[src/rtl/p_common.sv]
// p_common: shared execute-stage types for the shift unit.
// Shift encodings, request bundle and stage-split helpers.
package p_common;

  typedef enum logic [2:0] {
    SHIFT_SHL     = 3'd0,
    SHIFT_SHR     = 3'd1,
    SHIFT_ASL     = 3'd2,
    SHIFT_ASR     = 3'd3,
    SHIFT_ROL     = 3'd4,
    SHIFT_ROR     = 3'd5,
    SHIFT_INVALID = 3'd6
  } e_shift_type;

  localparam int SHIFT_TAG_W = 5;
  // Sized for the widest supported datapath (64 bits).
  localparam int SHIFT_AMT_W = 6;

  typedef struct packed {
    e_shift_type            op;
    logic [SHIFT_AMT_W-1:0] amount;
    logic [SHIFT_TAG_W-1:0] tag;
  } s_shift_req;

  function automatic logic shift_illegal(logic [2:0] op);
    return (op == SHIFT_INVALID) || (op == 3'b111);
  endfunction

  // Earlier stages take the extra barrel level.
  function automatic int level_first(int s, int levels, int stages);
    int base;
    int extra;
    base  = levels / stages;
    extra = levels % stages;
    return s * base + ((s < extra) ? s : extra);
  endfunction

  function automatic int level_stage(int k, int levels, int stages);
    int st;
    st = 0;
    for (int s = 0; s < stages; s++)
      if (level_first(s, levels, stages) <= k) st = s;
    return st;
  endfunction

endpackage

[src/rtl/shift_unit_level.sv]
// shift_level: one combinational barrel level at distance DIST.
// Carry tracking only exists with SHIFT_UNIT_CARRY_EN.
module shift_level
  import p_common::*;
#(
  parameter int WIDTH = 32,
  parameter int DIST  = 1
) (
  input  logic [2:0]       op,
  input  logic             apply,
  input  logic             sign,
  input  logic [WIDTH-1:0] data,
  input  logic             ovf,
`ifdef SHIFT_UNIT_CARRY_EN
  input  logic             carry,
  output logic             carry_next,
`endif
  output logic [WIDTH-1:0] shifted,
  output logic             ovf_next
);

  logic [WIDTH-1:0] moved;
  logic             fill;
  logic             lost;

  always_comb begin
    fill  = (op == SHIFT_ASR) & data[WIDTH-1];
    moved = data;
    unique case (op)
      SHIFT_SHL, SHIFT_ASL:
        moved = data << DIST;
      SHIFT_SHR, SHIFT_ASR:
        moved = {{DIST{fill}}, data[WIDTH-1:DIST]};
      SHIFT_ROL:
        moved = {data[WIDTH-1-DIST:0],
                 data[WIDTH-1:WIDTH-DIST]};
      SHIFT_ROR:
        moved = {data[DIST-1:0], data[WIDTH-1:DIST]};
      default:
        moved = data;
    endcase
    // Any departed bit or the new sign must match the original sign.
    lost = (|(data[WIDTH-1:WIDTH-DIST] ^ {DIST{sign}}))
         | (data[WIDTH-1-DIST] ^ sign);
    shifted  = apply ? moved : data;
    ovf_next = ovf | (apply & (op == SHIFT_ASL) & lost);
  end

`ifdef SHIFT_UNIT_CARRY_EN
  logic left;

  always_comb begin
    left = (op == SHIFT_SHL) || (op == SHIFT_ASL)
        || (op == SHIFT_ROL);
    if (!apply)    carry_next = carry;
    else if (left) carry_next = data[WIDTH-DIST];
    else           carry_next = data[DIST-1];
  end
`endif

endmodule

[src/rtl/shift_unit.sv]
// shift_unit: pipelined barrel shift/rotate, valid/ready handshake.
// Define SHIFT_UNIT_CARRY_EN to add out_carry.
module shift_unit
  import p_common::*;
#(
  parameter int WIDTH  = 32,
  parameter int STAGES = 2,
  parameter int AMT_W  = $clog2(WIDTH)
) (
  input  logic                   clk,
  input  logic                   rst,
  input  logic                   in_valid,
  output logic                   in_ready,
  input  logic [2:0]             in_op,
  input  logic [AMT_W-1:0]       in_amount,
  input  logic [WIDTH-1:0]       in_data,
  input  logic [SHIFT_TAG_W-1:0] in_tag,
  input  logic                   flush,
  output logic                   out_valid,
  input  logic                   out_ready,
  output logic [WIDTH-1:0]       out_data,
  output logic [SHIFT_TAG_W-1:0] out_tag,
  output logic                   out_ovf,
  output logic                   out_err
`ifdef SHIFT_UNIT_CARRY_EN
  ,
  output logic                   out_carry
`endif
);

  localparam int LEVELS = $clog2(WIDTH);

  logic             adv      [STAGES+1];
  logic             st_valid [STAGES];
  logic [WIDTH-1:0] st_data  [STAGES];
  s_shift_req       st_req   [STAGES];
  logic             st_sign  [STAGES];
  logic             st_ovf   [STAGES];
  logic             st_err   [STAGES];

  logic             src_valid [STAGES];
  logic [WIDTH-1:0] src_data  [STAGES];
  s_shift_req       src_req   [STAGES];
  logic             src_sign  [STAGES];
  logic             src_ovf   [STAGES];
  logic             src_err   [STAGES];

  logic [WIDTH-1:0] lv_data [LEVELS];
  logic             lv_ovf  [LEVELS];

`ifdef SHIFT_UNIT_CARRY_EN
  logic st_carry  [STAGES];
  logic src_carry [STAGES];
  logic lv_carry  [LEVELS];
`endif

  // Stall propagates back from the consumer; bubbles collapse.
  always_comb begin
    adv[STAGES] = out_ready;
    for (int s = STAGES - 1; s >= 0; s--)
      adv[s] = !st_valid[s] || adv[s+1];
  end

  assign in_ready = adv[0];

  for (genvar k = 0; k < LEVELS; k++) begin : g_lvl
    localparam int S =
      level_stage(k, LEVELS, STAGES);
    localparam bit HEAD =
      (level_first(S, LEVELS, STAGES) == k);

    logic [WIDTH-1:0] d;
    logic             o;
`ifdef SHIFT_UNIT_CARRY_EN
    logic             c;
`endif

    if (HEAD) begin : g_head
      assign d = src_data[S];
      assign o = src_ovf[S];
`ifdef SHIFT_UNIT_CARRY_EN
      assign c = src_carry[S];
`endif
    end else begin : g_chain
      assign d = lv_data[k-1];
      assign o = lv_ovf[k-1];
`ifdef SHIFT_UNIT_CARRY_EN
      assign c = lv_carry[k-1];
`endif
    end

    shift_level #(
      .WIDTH (WIDTH),
      .DIST  (1 << k)
    ) u_level (
      .op         (src_req[S].op),
      .apply      (src_req[S].amount[k]),
      .sign       (src_sign[S]),
      .data       (d),
      .ovf        (o),
`ifdef SHIFT_UNIT_CARRY_EN
      .carry      (c),
      .carry_next (lv_carry[k]),
`endif
      .shifted    (lv_data[k]),
      .ovf_next   (lv_ovf[k])
    );
  end

  for (genvar s = 0; s < STAGES; s++) begin : g_stage
    localparam int LAST =
      level_first(s + 1, LEVELS, STAGES) - 1;

    if (s == 0) begin : g_src_in
      logic bad_op;
      assign bad_op       = shift_illegal(in_op);
      assign src_valid[0] = in_valid;
      assign src_err[0]   = bad_op;
      assign src_req[0]   = '{
        op:     bad_op ? SHIFT_INVALID
                       : e_shift_type'(in_op),
        amount: SHIFT_AMT_W'(in_amount),
        tag:    in_tag
      };
      // Illegal ops shift zero, so data, ovf and carry stay 0.
      assign src_data[0]  = bad_op ? '0 : in_data;
      assign src_sign[0]  = in_data[WIDTH-1];
      assign src_ovf[0]   = 1'b0;
`ifdef SHIFT_UNIT_CARRY_EN
      assign src_carry[0] = 1'b0;
`endif
    end else begin : g_src_reg
      assign src_valid[s] = st_valid[s-1];
      assign src_err[s]   = st_err[s-1];
      assign src_req[s]   = st_req[s-1];
      assign src_data[s]  = st_data[s-1];
      assign src_sign[s]  = st_sign[s-1];
      assign src_ovf[s]   = st_ovf[s-1];
`ifdef SHIFT_UNIT_CARRY_EN
      assign src_carry[s] = st_carry[s-1];
`endif
    end

    always_ff @(posedge clk or posedge rst) begin
      if (rst) begin
        st_valid[s] <= 1'b0;
        st_data[s]  <= '0;
        st_req[s]   <= '0;
        st_sign[s]  <= 1'b0;
        st_ovf[s]   <= 1'b0;
        st_err[s]   <= 1'b0;
`ifdef SHIFT_UNIT_CARRY_EN
        st_carry[s] <= 1'b0;
`endif
      end else begin
        if (flush)
          st_valid[s] <= 1'b0;
        else if (adv[s])
          st_valid[s] <= src_valid[s];
        if (adv[s] && src_valid[s]) begin
          st_data[s]  <= lv_data[LAST];
          st_req[s]   <= src_req[s];
          st_sign[s]  <= src_sign[s];
          st_ovf[s]   <= lv_ovf[LAST];
          st_err[s]   <= src_err[s];
`ifdef SHIFT_UNIT_CARRY_EN
          st_carry[s] <= lv_carry[LAST];
`endif
        end
      end
    end
  end

  assign out_valid = st_valid[STAGES-1];
  assign out_data  = st_data[STAGES-1];
  assign out_tag   = st_req[STAGES-1].tag;
  assign out_ovf   = st_ovf[STAGES-1];
  assign out_err   = st_err[STAGES-1];
`ifdef SHIFT_UNIT_CARRY_EN
  assign out_carry = st_carry[STAGES-1];
`endif

endmodule

[config.mk]
export PLATFORM = asap7
export DESIGN_NAME = shift_unit
export DESIGN_NICKNAME = d
export VERILOG_FILES = /design/src/rtl/p_common.sv /design/src/rtl/shift_unit_level.sv /design/src/rtl/shift_unit.sv
export SDC_FILE = /design/constraint.sdc
export NUM_CORES = 1
export LEC_CHECK = 0
export BUFFER_PORTS_ARGS = -buffer_cell BUFx4_ASAP7_75t_R
export CORE_ASPECT_RATIO = 1.1
export CORE_MARGIN = 1.2
export CORE_UTILIZATION = 61
export CORNER = BC
export CTS_CLUSTER_DIAMETER = 5
export DETAILED_ROUTE_END_ITERATION = 10
export GPL_TIMING_DRIVEN = 0
export PLACE_DENSITY = 0.84
export SLEW_MARGIN = 30
export SYNTH_ARGS = -nofsm -noshare
export SYNTH_HDL_FRONTEND = slang
export SYNTH_SLANG_ARGS = --single-unit
[constraint.sdc]
# times in ps, capacitances in fF
create_clock -name clk -period 310 [get_ports clk]
set_input_delay 46.5 -clock clk [delete_from_list [all_inputs] [get_ports clk]]
set_output_delay 46.5 -clock clk [all_outputs]
set_load 10 [all_outputs]
== Word level (Yosys, flattened, before mapping) ==
Cells that the tools add are included.
Storage, ports and cells
  input bits: 50
  logic and storage cells: 95
  flip-flop bits (word level): 89
  output and inout port bits: 41
Operators by class
  multiplexer cells: 16
  bitwise gates (word level): 34
  reductions and logical operators: 20
  equal/unequal tests: 12
Operators with widths (number)
  32-bit one-hot mux with 4 select lines: 4
  32-bit 2-to-1 mux: 6
  32-bit one-hot mux with 3 select lines: 1
  3-bit == test, second input constant: 6
  16-bit OR reduction: 1
  16-bit bitwise XOR: 1
  1-bit bitwise AND: 15
  3-bit by 2-bit == test with 1-bit output, second input constant: 4
  2-bit OR reduction: 6
  1-bit OR: 9
  8-bit OR reduction: 1
  8-bit bitwise XOR: 1
  3-bit by 1-bit == test with 1-bit output, second input constant: 2
  3-bit zero test: 2
  1-bit bitwise XOR: 6
  1-bit 2-to-1 mux: 4
  2-bit nonzero test: 2
  4-bit OR reduction: 1
  4-bit bitwise XOR: 1
  1-bit logical OR: 3
  3-bit 2-to-1 mux: 1
  1-bit logical AND: 2
  1-bit zero test: 2
  2-bit bitwise XOR: 1

== Depth between registers and ports, before layout ==
Gate-level depths: netlist (run 1).
  depth in word-level cells: 15
  gate-level depth with buffers: 10
  depth with buffers taken out: 7

== Hierarchy ==
A second synthesis (run 1) with hierarchy kept.
Second synthesis, totals
  cell total of the unflattened synthesis: 936
  area, all modules: 117.107 um2
By module, submodules not included
  shift_unit: times used 1, area each 58.568 um2, cells an instance 410, sequential area each 32.601 um2
  shift_level at g_lvl[3].u_level: times used 1, area each 14.944 um2, cells an instance 132, sequential area each 0.000 um2
  shift_level at g_lvl[2].u_level: times used 1, area each 13.618 um2, cells an instance 127, sequential area each 0.000 um2
  shift_level at g_lvl[1].u_level: times used 1, area each 10.818 um2, cells an instance 95, sequential area each 0.000 um2
  shift_level at g_lvl[0].u_level: times used 1, area each 10.570 um2, cells an instance 92, sequential area each 0.000 um2
  shift_level at g_lvl[4].u_level: times used 1, area each 8.588 um2, cells an instance 80, sequential area each 0.000 um2

== Worst setup path before layout (run 1) ==
Ideal clock, no wire load.
  kind: input port to flip-flop
  start point: input port in_op[0]
  end point: register st_data (netlist bit g_lvl[3].d[8])
  stages: 9
  arrival time: 217.2 ps
  setup time: 14.7 ps
  data required time: 295.3 ps
  path slack: 78.2 ps
  path buffers: 2
  cells stage by stage: BUFx6f BUFx6f NAND2x1 OA211x2 OR4x1 OA211x2 AO21x1 OAI22x1 OA21x2
Between the ends
  longest elaborated chain between the ends: 11
  elaborated cells on any way between the ends: 19
  classes of those cells: eq/ne: 7; mux: 8; reduce/logical: 4
RTL lines
  from (decl): RTL line shift_unit.sv:14  | input logic [2:0] in_op,
  3-bit == test: RTL line p_common.sv:26  | return (op == SHIFT_INVALID) || (op == 3'b111);
  1-bit logical OR: RTL line p_common.sv:26
  3-bit 2-to-1 mux: RTL line shift_unit.sv:120  | op: bad_op ? SHIFT_INVALID
  3-bit by 1-bit == test with 1-bit output (tied with other cells): RTL line shift_unit_level.sv:29  | unique case (op)
  2-bit OR reduction: RTL line shift_unit_level.sv:29
  32-bit one-hot mux with 4 select lines: RTL line shift_unit_level.sv:29
  32-bit 2-to-1 mux: RTL line shift_unit_level.sv:45  | shifted = apply ? moved : data;
  32-bit one-hot mux with 4 select lines: RTL line shift_unit_level.sv:29
  32-bit 2-to-1 mux: RTL line shift_unit_level.sv:45
  32-bit one-hot mux with 4 select lines: RTL line shift_unit_level.sv:29
  32-bit 2-to-1 mux (*): RTL line shift_unit_level.sv:45
  to (signal, indexed assignment): RTL line shift_unit.sv:161  | st_data[s] <= lv_data[LAST];
  to (decl): RTL line shift_unit.sv:35  | logic [WIDTH-1:0] st_data [STAGES];
Mark *: on every way between the ends. The rest lies on a longest branch, timed or not.
A chain may end at the register's enable or synchronous reset.

== Worst setup path after layout (run 1) ==
  start point: register st_req (netlist bit src_req[8])
  end point: register st_data (netlist bit out_data[25])
Between the ends
  longest elaborated chain between the ends: 4
RTL lines
  from (decl): RTL line shift_unit.sv:36  | s_shift_req st_req [STAGES];
  from (signal, indexed assignment): RTL line shift_unit.sv:162  | st_req[s] <= src_req[s];
  32-bit 2-to-1 mux (*): RTL line shift_unit_level.sv:45
  1-bit bitwise AND: RTL line shift_unit_level.sv:27  | fill = (op == SHIFT_ASR) & data[WIDTH-1];
  32-bit one-hot mux with 3 select lines: RTL line shift_unit_level.sv:29
  32-bit 2-to-1 mux (*): RTL line shift_unit_level.sv:45
Marked as above.

==> results of run 1 <==
## per-stage QoR
stage	instances	area (um2)	util, %	power, mW
floorplan	1007	119.8	-	1.273
global placement	1201	131.9	70.53	1.462
detailed placement	1203	132.6	70.89	1.471
global route	1219	134.7	72.05	1.782
finish	1219	134.7	72.05	1.739
CTS	1219	134.7	72.05	1.731
## routing by layer
| layer | wire length, um | part of all wire [%] | GRT usage [%] | up-vias |
|---|---|---|---|---|
| M1 | - | - | - | 3703 |
| M2 | 905 | 31 | 27.11 | 5350 |
| M3 | 1652 | 56 | 32.40 | 780 |
| M4 | 298 | 10 | 2.009 | 103 |
| M5 | 101 | 3.4 | 3.382 | 2 |
| M6 | 0 | 0 | 0 | 0 |
| M7 | 0 | 0 | 0 | - |
## kinds of logic (layout without fill, tap and decap cells)
| kind of cell | Yosys count | count (layout) |
|---|---|---|
| AO/OA/AOI/OAI | 384 | 384 |
| XOR/XNOR | 1 | 1 |
| buffers and inverters | 175 | 281 |
| flip-flops | 86 | 86 |
| other | 1 | 86 |
| AND/OR/NAND/NOR | 275 | 275 |
## power by group
group / internal [mW] / leakage, nW / total (mW) / switching (mW)
registers: 0.462 / 10.2 / 0.534 / 0.0719
clock network: 0.107 / 1.39 / 0.271 / 0.164
logic: 0.395 / 59.2 / 0.935 / 0.540
## final cells by class
type | count | area (um2) | share of cell area (%)
clock inverter | 6 | 1.021 | 0.7575
multi-input combinational | 660 | 72.58 | 53.87
inverter | 92 | 4.082 | 3.030
sequential | 86 | 32.60 | 24.20
buffer | 83 | 6.823 | 5.064
tap | 106 | 3.091 | 2.294
timing repair buffer | 90 | 9.623 | 7.142
clock buffer | 10 | 1.152 | 0.8549
tie | 86 | 3.762 | 2.792
## synth_stat cells (4+ instances only)
cell         number  area, um2
AO31x2           12      2.799
NOR2x1           31      2.712
OA31x2           10      2.187
OAI21x1          10      1.166
AO21x1           73      6.386
NAND2x1          54      4.724
AOI22x1          14      2.041
OR2x2            36      3.149
AOI211x1         13      2.274
AOI21x1          23      2.683
BUFx6f            4     0.5832
OR4x1            54      5.511
BUFx3            11     0.9623
OA21x2           79      8.063
AND2x2           12      1.050
OAI22x1          21      3.062
AO221x1          14      2.041
OA211x2          87      10.15
AO22x1            8      1.050
INVx1            90      3.937
AO32x1           11      1.283
AND4x1            8     0.8165
DFFASRHQNx1      86      32.60
AND3x1           14      1.225
BUFx2            64      4.666
OR3x1            56      4.899
## registers in the layout, indices dropped and copies added, names as in the netlist
| name | flops |
|---|---|
| out_valid | 1 |
| g_lvl.d | 32 |
| src_valid | 1 |
| out_err | 1 |
| src_req | 10 |
| g_lvl.o | 1 |
| src_err | 1 |
| src_sign | 1 |
| out_tag | 5 |
| out_data | 32 |
| out_ovf | 1 |
## critical path, cell delays in order (launching register included)
cell and delay [ps]:
DFFASRHQNx1 61, INVx1 34, AND2x4 29, BUFx2 24, OA211x2 30, AO21x1 20
OA21x2 19, AOI211x1 12, AO21x1 14
## path summary, 6_finish.rpt
check / endpoint / slack (ps) / depth (start not counted)
setup / recovery: out_data[25]$_DFFE_PP0P_ / 49 / 8
setup reg to reg: out_data[25]$_DFFE_PP0P_ / 49 / 8
hold reg to reg: out_data[10]$_DFFE_PP0P_ / 39 / 1
max in group asynchronous: g_lvl[3].d[2]$_DFFE_PP0P_ / 243 / 4
min in group asynchronous: out_tag[0]$_DFFE_PP0P_ / 12 / 3
hold / removal: src_valid[0]$_DFFE_PP0P_ / 6 / 2
==> summary.md, run 1 <==
| Metric | Value |
|---|---|
| Commonest non-fill, non-tap cell in the layout | `BUFx4` |
| Critical Path Start Type | `register` |
| Min Tclk post-route | `between 200 and 300 ps` |
| FILL cells | `about 1100` |
| Compound-gate portion of the synthesized area | `about two fifths` |
| Antenna Diode Count | `0` |
| Final wirelength | `between 2000 and 3000 um` |
| YS warnings | `1` |
| Top FF cell, synth | `DFFASRHQNx1` |
| #FFs+latches synth | `86` |
| Seq/Total Area, Yosys | `28.08%` |
| Total Routing Usage GR | `13.55%` |
| Status | `finished, final reports clean` |
| Largest net degree at the start of global routing | `45` |
| DR iter-0 viols | `approximately 280` |
| Max Buffers Root-to-Sink | `2` |
| PD cells | `12910 nW/um2` |
| Final #Nets | `between 1000 and 1500` |
| Die area | `around 260 um2` |
| Dpl ws | `39.09 ps` |
| Area growth, synth to finish | `16.05%` |
| Worst-path fanout max | `10` |
| Slew Limit Headroom | `between 70 and 80%` |
| Post-synthesis adder-cell area fraction | `0%` |
| DR vias | `9938` |
| Gr ovfl total | `0` |
| # port buffers | `between 80 and 90` |
| PostCTS Resize Cnt | `0` |
| Worst Tran Pin Value | `~73 ps` |
| XOR/XNOR Fraction of Synth Area | `0.1381%` |
| Hold Slack | `5.854 ps` |
| Data arrival time of the worst path | `298 ps` |
| CTS sink count | `86` |
| First-pass GRT wire length | `4626 um` |
| Final TNS setup | `0 ps` |
| CP Launch Point | `src_req[8]$_DFFE_PP0P_` |
| Share of cells above drive strength 1 | `between 30 and 40%` |
| Largest family of logic cells by synthesized area | `compound AO/OA/AOI/OAI gates` |
| Drt first pass iters | `6` |
| Hold Vio Cnt, Final | `0` |
| Mapped Cells | `922` |
| DR vias/cell | `about 8.2` |
| Reg2reg start | `src_req[8]$_DFFE_PP0P_` |
| Pleak | `approximately 71 nW` |
| Die height | `approximately 17 um` |
| Worst endpoint required time | `between 300 and 400 ps` |
| CTS H-tree lvls | `3` |
| Wirelength per Cell | `between 2 and 2.5 um` |
| Final-report max-slew violation count | `0` |
| Worst hold start | `flush` |
| Ys async rst share | `100.0%` |
| Syn_area_per_cell | `0.1259 um2` |
| Count of cell types in the netlist | `just over 40` |
| TritonCTS Buffers | `9` |
| Post-CTS Hold Fix Bufs | `0` |
| Number of global-route vias before repair | `around 9100` |
| Std-Cell Rows | `53` |
| Initial Utilization | `~62%` |
| Simple-Gate Fraction of Synth Area | `between 20% and 30%` |
| Reg clk slew, reported paths | `about 23 ps` |
| # DRC | `0` |
| RSZ-0062 raised after global routing | `false` |
| Clock root buffer | `BUFx4` |
| I/O pin total | `91` |
| Tcrit/Tclk final | `84.27%` |
| Max frequency | `around 3.8 GHz` |
| CTS tree | `built` |
| Endpoints failing setup | `0` |
| Worst Slack Setup Final | `between 40 and 50 ps` |
| Clock latency on the worst-skew pair | `between 50 and 60 ps` |
| Worst setup path class | `register to register` |
| Post-CTS Setup Bufs | `0` |
| Die Wd | `around 16 um` |
| Mapped Area | `116.1 um2` |
| DPL Wire Length | `2416 um` |
| Antenna-violating nets left | `0` |
| Worst vdd ir | `3940 uV` |
| Max Cap Viol | `0` |
| CP endpoint kind | `register` |
| Skew final | `around 4.6 ps` |
| Core ar. | `around 190 um2` |
| HP Class | `input pin to register` |
| Final GP Congestion | `between 0.5 and 0.6` |
| Most frequent cells in the layout | `BUFx4, INVx1, OA211x2` |
No activity file was read; power rests on OpenSTA's default activity.
==> inputs of run 2 (changes only) <==
clock period = 247 ps   (was 310 ps; I/O delays follow)
==> run 2 against run 1 <==
  * Clock power up 25%
  * Sequential share of layout area shrank 0.073 points
  * Register-to-register slack worse by 44 ps
  * Non-clock buffer count rose by 3
  * Largest cell class unchanged
  * Die area is the same
  * Largest power group unchanged
  * Flip-flop and latch count stayed put
  * Wire length is 0.30% higher
  * Count of clock-buffer cells in the layout unchanged
  * Sequential power increased by 25%
  * First-iteration DRC count down 1.8%
  * Total power up 26%
  * Global-route usage barely moved
==> summary.md, run 2 (synthesized netlist as in run 1, its figures left out) <==
| Metric | Value |
|---|---|
| HP Class | `input pin to asynchronous set/reset pin` |
| Max Cap Viol | `0 (unchanged)` |
| Worst endpoint required time | `291 ps (-56 ps)` |
| Dpl ws | `-14.46 ps (-53.55 ps)` |
| Storage cell area | `32.60 um2 (unchanged)` |
| Worst Tran Pin Value | `80.89 ps (+7.531 ps)` |
| Critical Path Start Type | `register` |
| # DRC | `0 (unchanged)` |
| Status | `finished, final reports clean` |
| CP endpoint kind | `register` |
| Die Wd | `15.55 um (unchanged)` |
| Internal | `1.213 mW (+26%)` |
| Skew final | `4.029 ps (-0.6114 ps)` |
| Placed cells | `1203 (unchanged)` |
| Antenna Diode Count | `0 (unchanged)` |
| DR vias | `9948 (+0.10%)` |
| Most frequent cells in the layout | `BUFx4, INVx1, OA211x2` |
| Share of cells above drive strength 1 | `39.52% (+0.25 points)` |
| # port buffers | `88 (unchanged)` |
| Final wirelength | `2967 um (+0.30%)` |
| Reg clk slew, reported paths | `22 ps (about the same)` |
| Worst setup path class | `register to register` |
| Antenna-violating nets left | `0 (unchanged)` |
| Clock latency on the worst-skew pair | `50 ps (about the same)` |
| TritonCTS Buffers | `9 (unchanged)` |
| Comb power frac | `53.8% (about the same)` |
| Clock root buffer | `BUFx4` |
| DPL Wire Length | `2416 um (unchanged)` |
| DR vias/cell | `8.141 (-0.15%)` |
| Std-Cell Rows | `53 (unchanged)` |
| Initial Utilization | `62.09% (unchanged)` |
| Max frequency | `4.131 GHz (+7.9%)` |
| Net Sw Power | `0.9738 mW (+26%)` |
| Area growth, synth to finish | `16.40%` |
| Number of global-route vias before repair | `9140 (+0.066%)` |
| Post-layout util | `72.27% (+0.22 points)` |
| FILL cells | `1076 (unchanged)` |
| DR iter-0 viols | `272 (-1.8%)` |
| Hold Slack | `2.674 ps (-3.180 ps)` |
| Commonest non-fill, non-tap cell in the layout | `BUFx4` |
| Endpoints failing setup | `0 (unchanged)` |
| Switching fraction of total power | `44.52% (-0.065 points)` |
| Final #Nets | `1161 (+0.26%)` |
| Footprint of the multi-input gates | `72.58 um2 (unchanged)` |
| Drt first pass iters | `5 (-1)` |
| First-pass GRT wire length | `4628 um (about the same)` |
| Slew Limit Headroom | `74.72% (-2.4 points)` |
| Flop pwr share | `30.6% (about the same)` |
| Final-report max-slew violation count | `0 (unchanged)` |
| CTS sink count | `86 (unchanged)` |
| CTS tree | `built` |
| Tcrit/Tclk final | `98.00% (+14 points)` |
| I/O pin total | `91 (unchanged)` |
| Final TNS setup | `0 ps (unchanged)` |
| Die height | `16.87 um (unchanged)` |
| Pleak | `71.16 nW (+0.50%)` |
| Gr ovfl total | `0 (unchanged)` |
| Largest net degree at the start of global routing | `45 (unchanged)` |
| Worst vdd ir | `4944 uV (+26%)` |
| Max Buffers Root-to-Sink | `2 (unchanged)` |
| Total Routing Usage GR | `13.55% (about the same)` |
| Power Total | `2.187 mW (+26%)` |
| Hold Vio Cnt, Final | `0 (unchanged)` |
| Non-filler cells, final | `1222 (+0.25%)` |
| Part of the power in the clock network | `15.5% (about the same)` |
| Die area | `262.3 um2 (unchanged)` |
| Wirelength per Cell | `2.428 um (about the same)` |
| Core ar. | `187.0 um2 (unchanged)` |
| CTS H-tree lvls | `3 (unchanged)` |
| Final instance area | `135.1 um2 (+0.30%)` |
| Placed Area | `132.6 um2 (unchanged)` |
| Final GP Congestion | `0.5872 (unchanged)` |
| PD cells | `16190 nW/um2 (+25%)` |
| Data arrival time of the worst path | `286 ps (-13 ps)` |
| Min Tclk post-route | `242.1 ps (-19.16 ps)` |
| Worst-path fanout max | `8 (-2)` |
| Worst Slack Setup Final | `4.934 ps (-43.84 ps)` |
## run 2: area by class of cell
class                           count  share of cell area (%)
Tie cell                           86                   2.783
Multi-Input combinational cell    660                   53.71
Tap cell                          106                   2.287
Clock buffer                       10                  0.8523
Inverter                           92                   3.032
Buffer                             82                   5.092
Sequential cell                    86                   24.12
Timing Repair Buffer               94                   7.369
Clock inverter                      6                  0.7552
## run 2: layer usage
| metal | part of all wire, % | routed length [um] | vias to the layer above | global-route usage [%] |
|---|---|---|---|---|
| M4 | 10 | 301 | 93 | 2.009 |
| M6 | 0 | 0 | 0 | 0 |
| M3 | 56 | 1663 | 785 | 32.43 |
| M1 | - | - | 3709 | - |
| M7 | 0 | 0 | - | 0 |
| M5 | 3.2 | 94 | 0 | 3.382 |
| M2 | 31 | 908 | 5361 | 27.11 |
## run 2: worst paths after layout
check	start	endpoint	slack, ps	cells after the start
min in group clk	in_tag[1]	src_req[1]$_DFFE_PP0P_	5	2
min reg2reg	out_data[10]$_DFFE_PP0P_	out_data[10]$_DFFE_PP0P_	39	1
max	src_req[8]$_DFFE_PP0P_	out_ovf$_DFFE_PP0P_	5	7
min	rst	out_tag[0]$_DFFE_PP0P_	3	3
max in group asynchronous	rst	g_lvl[3].d[2]$_DFFE_PP0P_	188	4
max reg2reg	src_req[8]$_DFFE_PP0P_	out_ovf$_DFFE_PP0P_	5	7
## run 2: repair_timing
item	4_1_cts	5_1_grt
hold endpoints to repair	1	0
setup buffers	0	3
hold buffers	1	0
endpoints found under the setup margin	15	16
gates resized for setup	1	5
## run 2: power groups by stage
stage          Clock [mW]  Combinational, mW  Sequential [mW]
4_1_cts             0.338               1.17            0.669
2_1_floorplan           0              0.932            0.666
6_report            0.340               1.18            0.670
3_3_place_gp            0               1.15            0.685
5_1_grt             0.353               1.21            0.676
3_5_place_dp            0               1.16            0.683
## run 2: critical path, cell delays in order, from the launching register on
cell	delay, ps
DFFASRHQNx1	62
INVx2	26
OA21x2	28
AO32x1	33
AND4x1	26
AND5x1	30
AO21x1	15
AOI211x1	12
==> inputs of run 3 (changes only) <==
CORE_UTILIZATION = 60   (was 61)
PLACE_DENSITY = 0.82   (was 0.84)
==> run 3 against run 2 <==
  * Die area increased by 1.4%
  * Maximum frequency decreased by 0.86%
  * Non-clock buffer count decreased by 2
  * Clock skew increased by 0.094 ps
  * First-iteration DRC count decreased by 6.3%
  * Critical path type unchanged
==> summary.md, run 3 (synthesized netlist as in run 1, its figures left out) <==
| Metric | Value |
|---|---|
| Clock latency on the worst-skew pair | `49 ps (about the same)` |
| Total Routing Usage GR | `13.44% (-0.12 points)` |
| CTS H-tree lvls | `3 (unchanged)` |
| Die height | `16.99 um (+0.72%)` |
| Die Wd | `15.66 um (+0.71%)` |
| Antenna-violating nets left | `0 (unchanged)` |
| M4 Routed Length | `308 um (+2.3%)` |
| Die area | `266.1 um2 (+1.4%)` |
| Worst vdd ir | `5153 uV (+4.2%)` |
| Data arrival time of the worst path | `279 ps (-7 ps)` |
| Worst-path fanout max | `10 (+2)` |
| Worst endpoint required time | `281 ps (-9 ps)` |
| Core ar. | `188.5 um2 (+0.83%)` |
| Area growth, synth to finish | `15.76%` |
| Skew final | `4.123 ps (+0.09355 ps)` |
| Drt first pass iters | `4 (-1)` |
| Hold Slack | `0.9842 ps (-1.690 ps)` |
| Worst Tran Pin Value | `66.41 ps (-14.48 ps)` |
| Tcrit/Tclk final | `98.86% (+0.85 points)` |
| CP delay by family, top | `compound AO/OA/AOI/OAI gates` |
| Power Total | `2.166 mW (-0.97%)` |
| Clock root buffer | `BUFx4` |
| CP max-delay cell | `DFFASRHQNx1` |
| DR vias/cell | `8.224 (+1.0%)` |
| Critical Path Start Type | `register` |
| Flop pwr share | `30.9% (+0.3 points)` |
| DR vias | `10033 (+0.85%)` |
| Final GP Congestion | `0.6007 (+2.3%)` |
| I/O pin total | `91 (unchanged)` |
| Max frequency | `4.095 GHz (-0.86%)` |
| Net Sw Power | `0.9532 mW (-2.1%)` |
| # DRC | `0 (unchanged)` |
| Largest net degree at the start of global routing | `34 (-24%)` |
| Endpoints failing setup | `0 (unchanged)` |
| TritonCTS Buffers | `9 (unchanged)` |
| Worst setup path class | `register to register` |
| Hold Vio Cnt, Final | `0 (unchanged)` |
| Switching fraction of total power | `44.00% (-0.52 points)` |
| Pleak | `70.86 nW (-0.43%)` |
| Final #Nets | `1159 (-0.17%)` |
| Final wirelength | `2990 um (+0.78%)` |
| HP Class | `input pin to asynchronous set/reset pin` |
| PD cells | `16120 nW/um2 (-0.42%)` |
| Status | `finished, final reports clean` |
| DR iter-0 viols | `255 (-6.3%)` |
| RSZ-0062 raised after global routing | `true` |
| Commonest non-fill, non-tap cell in the layout | `BUFx4` |
| Worst path bufs/invs | `3 (+2)` |
| CP max stage delay | `45 ps (-18 ps)` |
| Internal | `1.213 mW (about the same)` |
| Antenna Diode Count | `0 (unchanged)` |
| Reg clk slew, reported paths | `21 ps (about the same)` |
| Most frequent cells in the layout | `BUFx4, INVx1, OA211x2` |
| CTS tree | `built` |
| Min Tclk post-route | `244.2 ps (+2.109 ps)` |
| WL M2 | `908 um (unchanged)` |
| Crit path cell chain | `BUFx6f > OR2x2 > BUFx6f > AND2x4 > BUFx3 > OA211x2 > AO21x1 > OA21x2 > AOI211x1 > AO21x1` |
| Std-Cell Rows | `53 (unchanged)` |
| First-pass GRT wire length | `4587 um (-0.89%)` |
| Final-report max-slew violation count | `0 (unchanged)` |
| Final TNS setup | `0 ps (unchanged)` |
| Part of the power in the clock network | `14.9% (-0.6 points)` |
| Share of cells above drive strength 1 | `39.41% (-0.11 points)` |
| Max Cap Viol | `0 (unchanged)` |
| Slew Limit Headroom | `79.25% (+4.5 points)` |
| Initial Utilization | `61.58% (-0.51 points)` |
| DR WL M3 | `1652 um (-0.66%)` |
| Max Buffers Root-to-Sink | `2 (unchanged)` |
| DPL Wire Length | `2442 um (+1.1%)` |
| CTS sink count | `86 (unchanged)` |
| Gr ovfl total | `0 (unchanged)` |
| CP endpoint kind | `register` |
| Wirelength per Cell | `2.451 um (+0.94%)` |
| # port buffers | `88 (unchanged)` |
| Comb power frac | `54.2% (+0.4 points)` |
| Number of global-route vias before repair | `9008 (-1.4%)` |
run 3: cell count changes in the layout (fill, tap and decap cells not counted):
cell | previous run | this run
INVx4 | 2 | 1
INVx3 | 1 | 2
BUFx2 | 63 | 65
BUFx3 | 13 | 12
CKINVDCx5p33 | 2 | 0
BUFx6f | 6 | 5
run 3: path summary, 6_finish.rpt:
check	slack, ps	endpoint	cells after the start	from
hold reg to reg	39	out_data[4]$_DFFE_PP0P_	1	out_data[4]$_DFFE_PP0P_
setup reg to reg	3	out_data[28]$_DFFE_PP0P_	10	src_req[12]$_DFFE_PP0P_
setup / recovery	3	out_data[28]$_DFFE_PP0P_	10	src_req[12]$_DFFE_PP0P_
min in group clk	5	src_req[1]$_DFFE_PP0P_	2	in_tag[1]
hold / removal	1	out_tag[4]$_DFFE_PP0P_	2	rst
max in group asynchronous	189	out_data[9]$_DFFE_PP0P_	3	rst
run 3: power by group through the flow:
stage | Clock, mW | Sequential, mW | Combinational [mW]
after floorplan | 0 | 0.666 | 0.932
after global placement | 0 | 0.685 | 1.15
after detailed placement | 0 | 0.682 | 1.16
after CTS | 0.322 | 0.669 | 1.17
after global routing | 0.336 | 0.675 | 1.21
final | 0.322 | 0.670 | 1.17
run 3: through the flow:
stage / util [%] / worst slack, ps / instances / cell area [um2]
floorplan: - / 19.34 / 1007 / 119.8
global placement: 69.95 / -15.99 / 1201 / 131.9
detailed placement: 70.31 / -16.71 / 1203 / 132.6
CTS: 71.20 / 0.3112 / 1219 / 134.2
global route: 71.28 / -0.5577 / 1220 / 134.4
finish: 71.28 / 2.825 / 1220 / 134.4
run 3: layout make-up:
type / instances / area (um2)
Inverter: 92 / 4.097
Sequential cell: 86 / 32.60
Timing Repair Buffer: 92 / 9.783
Buffer: 82 / 6.823
Multi-Input combinational cell: 660 / 72.58
Clock inverter: 4 / 0.3645
Clock buffer: 12 / 1.298
Tie cell: 86 / 3.762
Fill cell: 1064 / 54.15
Tap cell: 106 / 3.091
run 3: routing by layer:
metal / share of wire, % / GRT usage, %
M2: 30 / 26.82
M3: 55 / 31.26
M4: 10 / 2.496
M5: 4.0 / 4.050
M6: 0 / 0
M7: 0 / 0
run 3: worst reg2reg max path, delay by kind of cell (launching register included):
| kind | cells | stage delay (ps) |
|---|---|---|
| AOI/OAI and AO/OA | 5 | 94 |
| buffers and inverters | 3 | 54 |
| DFF | 1 | 45 |
| and+or+nand+nor | 2 | 38 |
run 3: repair_timing:
item / CTS / global route
setup buffers: 0 / 1
hold buffers: 1 / 0
setup endpoints to repair: 7 / 12
gates resized for setup: 1 / 3
hold endpoints to repair: 1 / 0
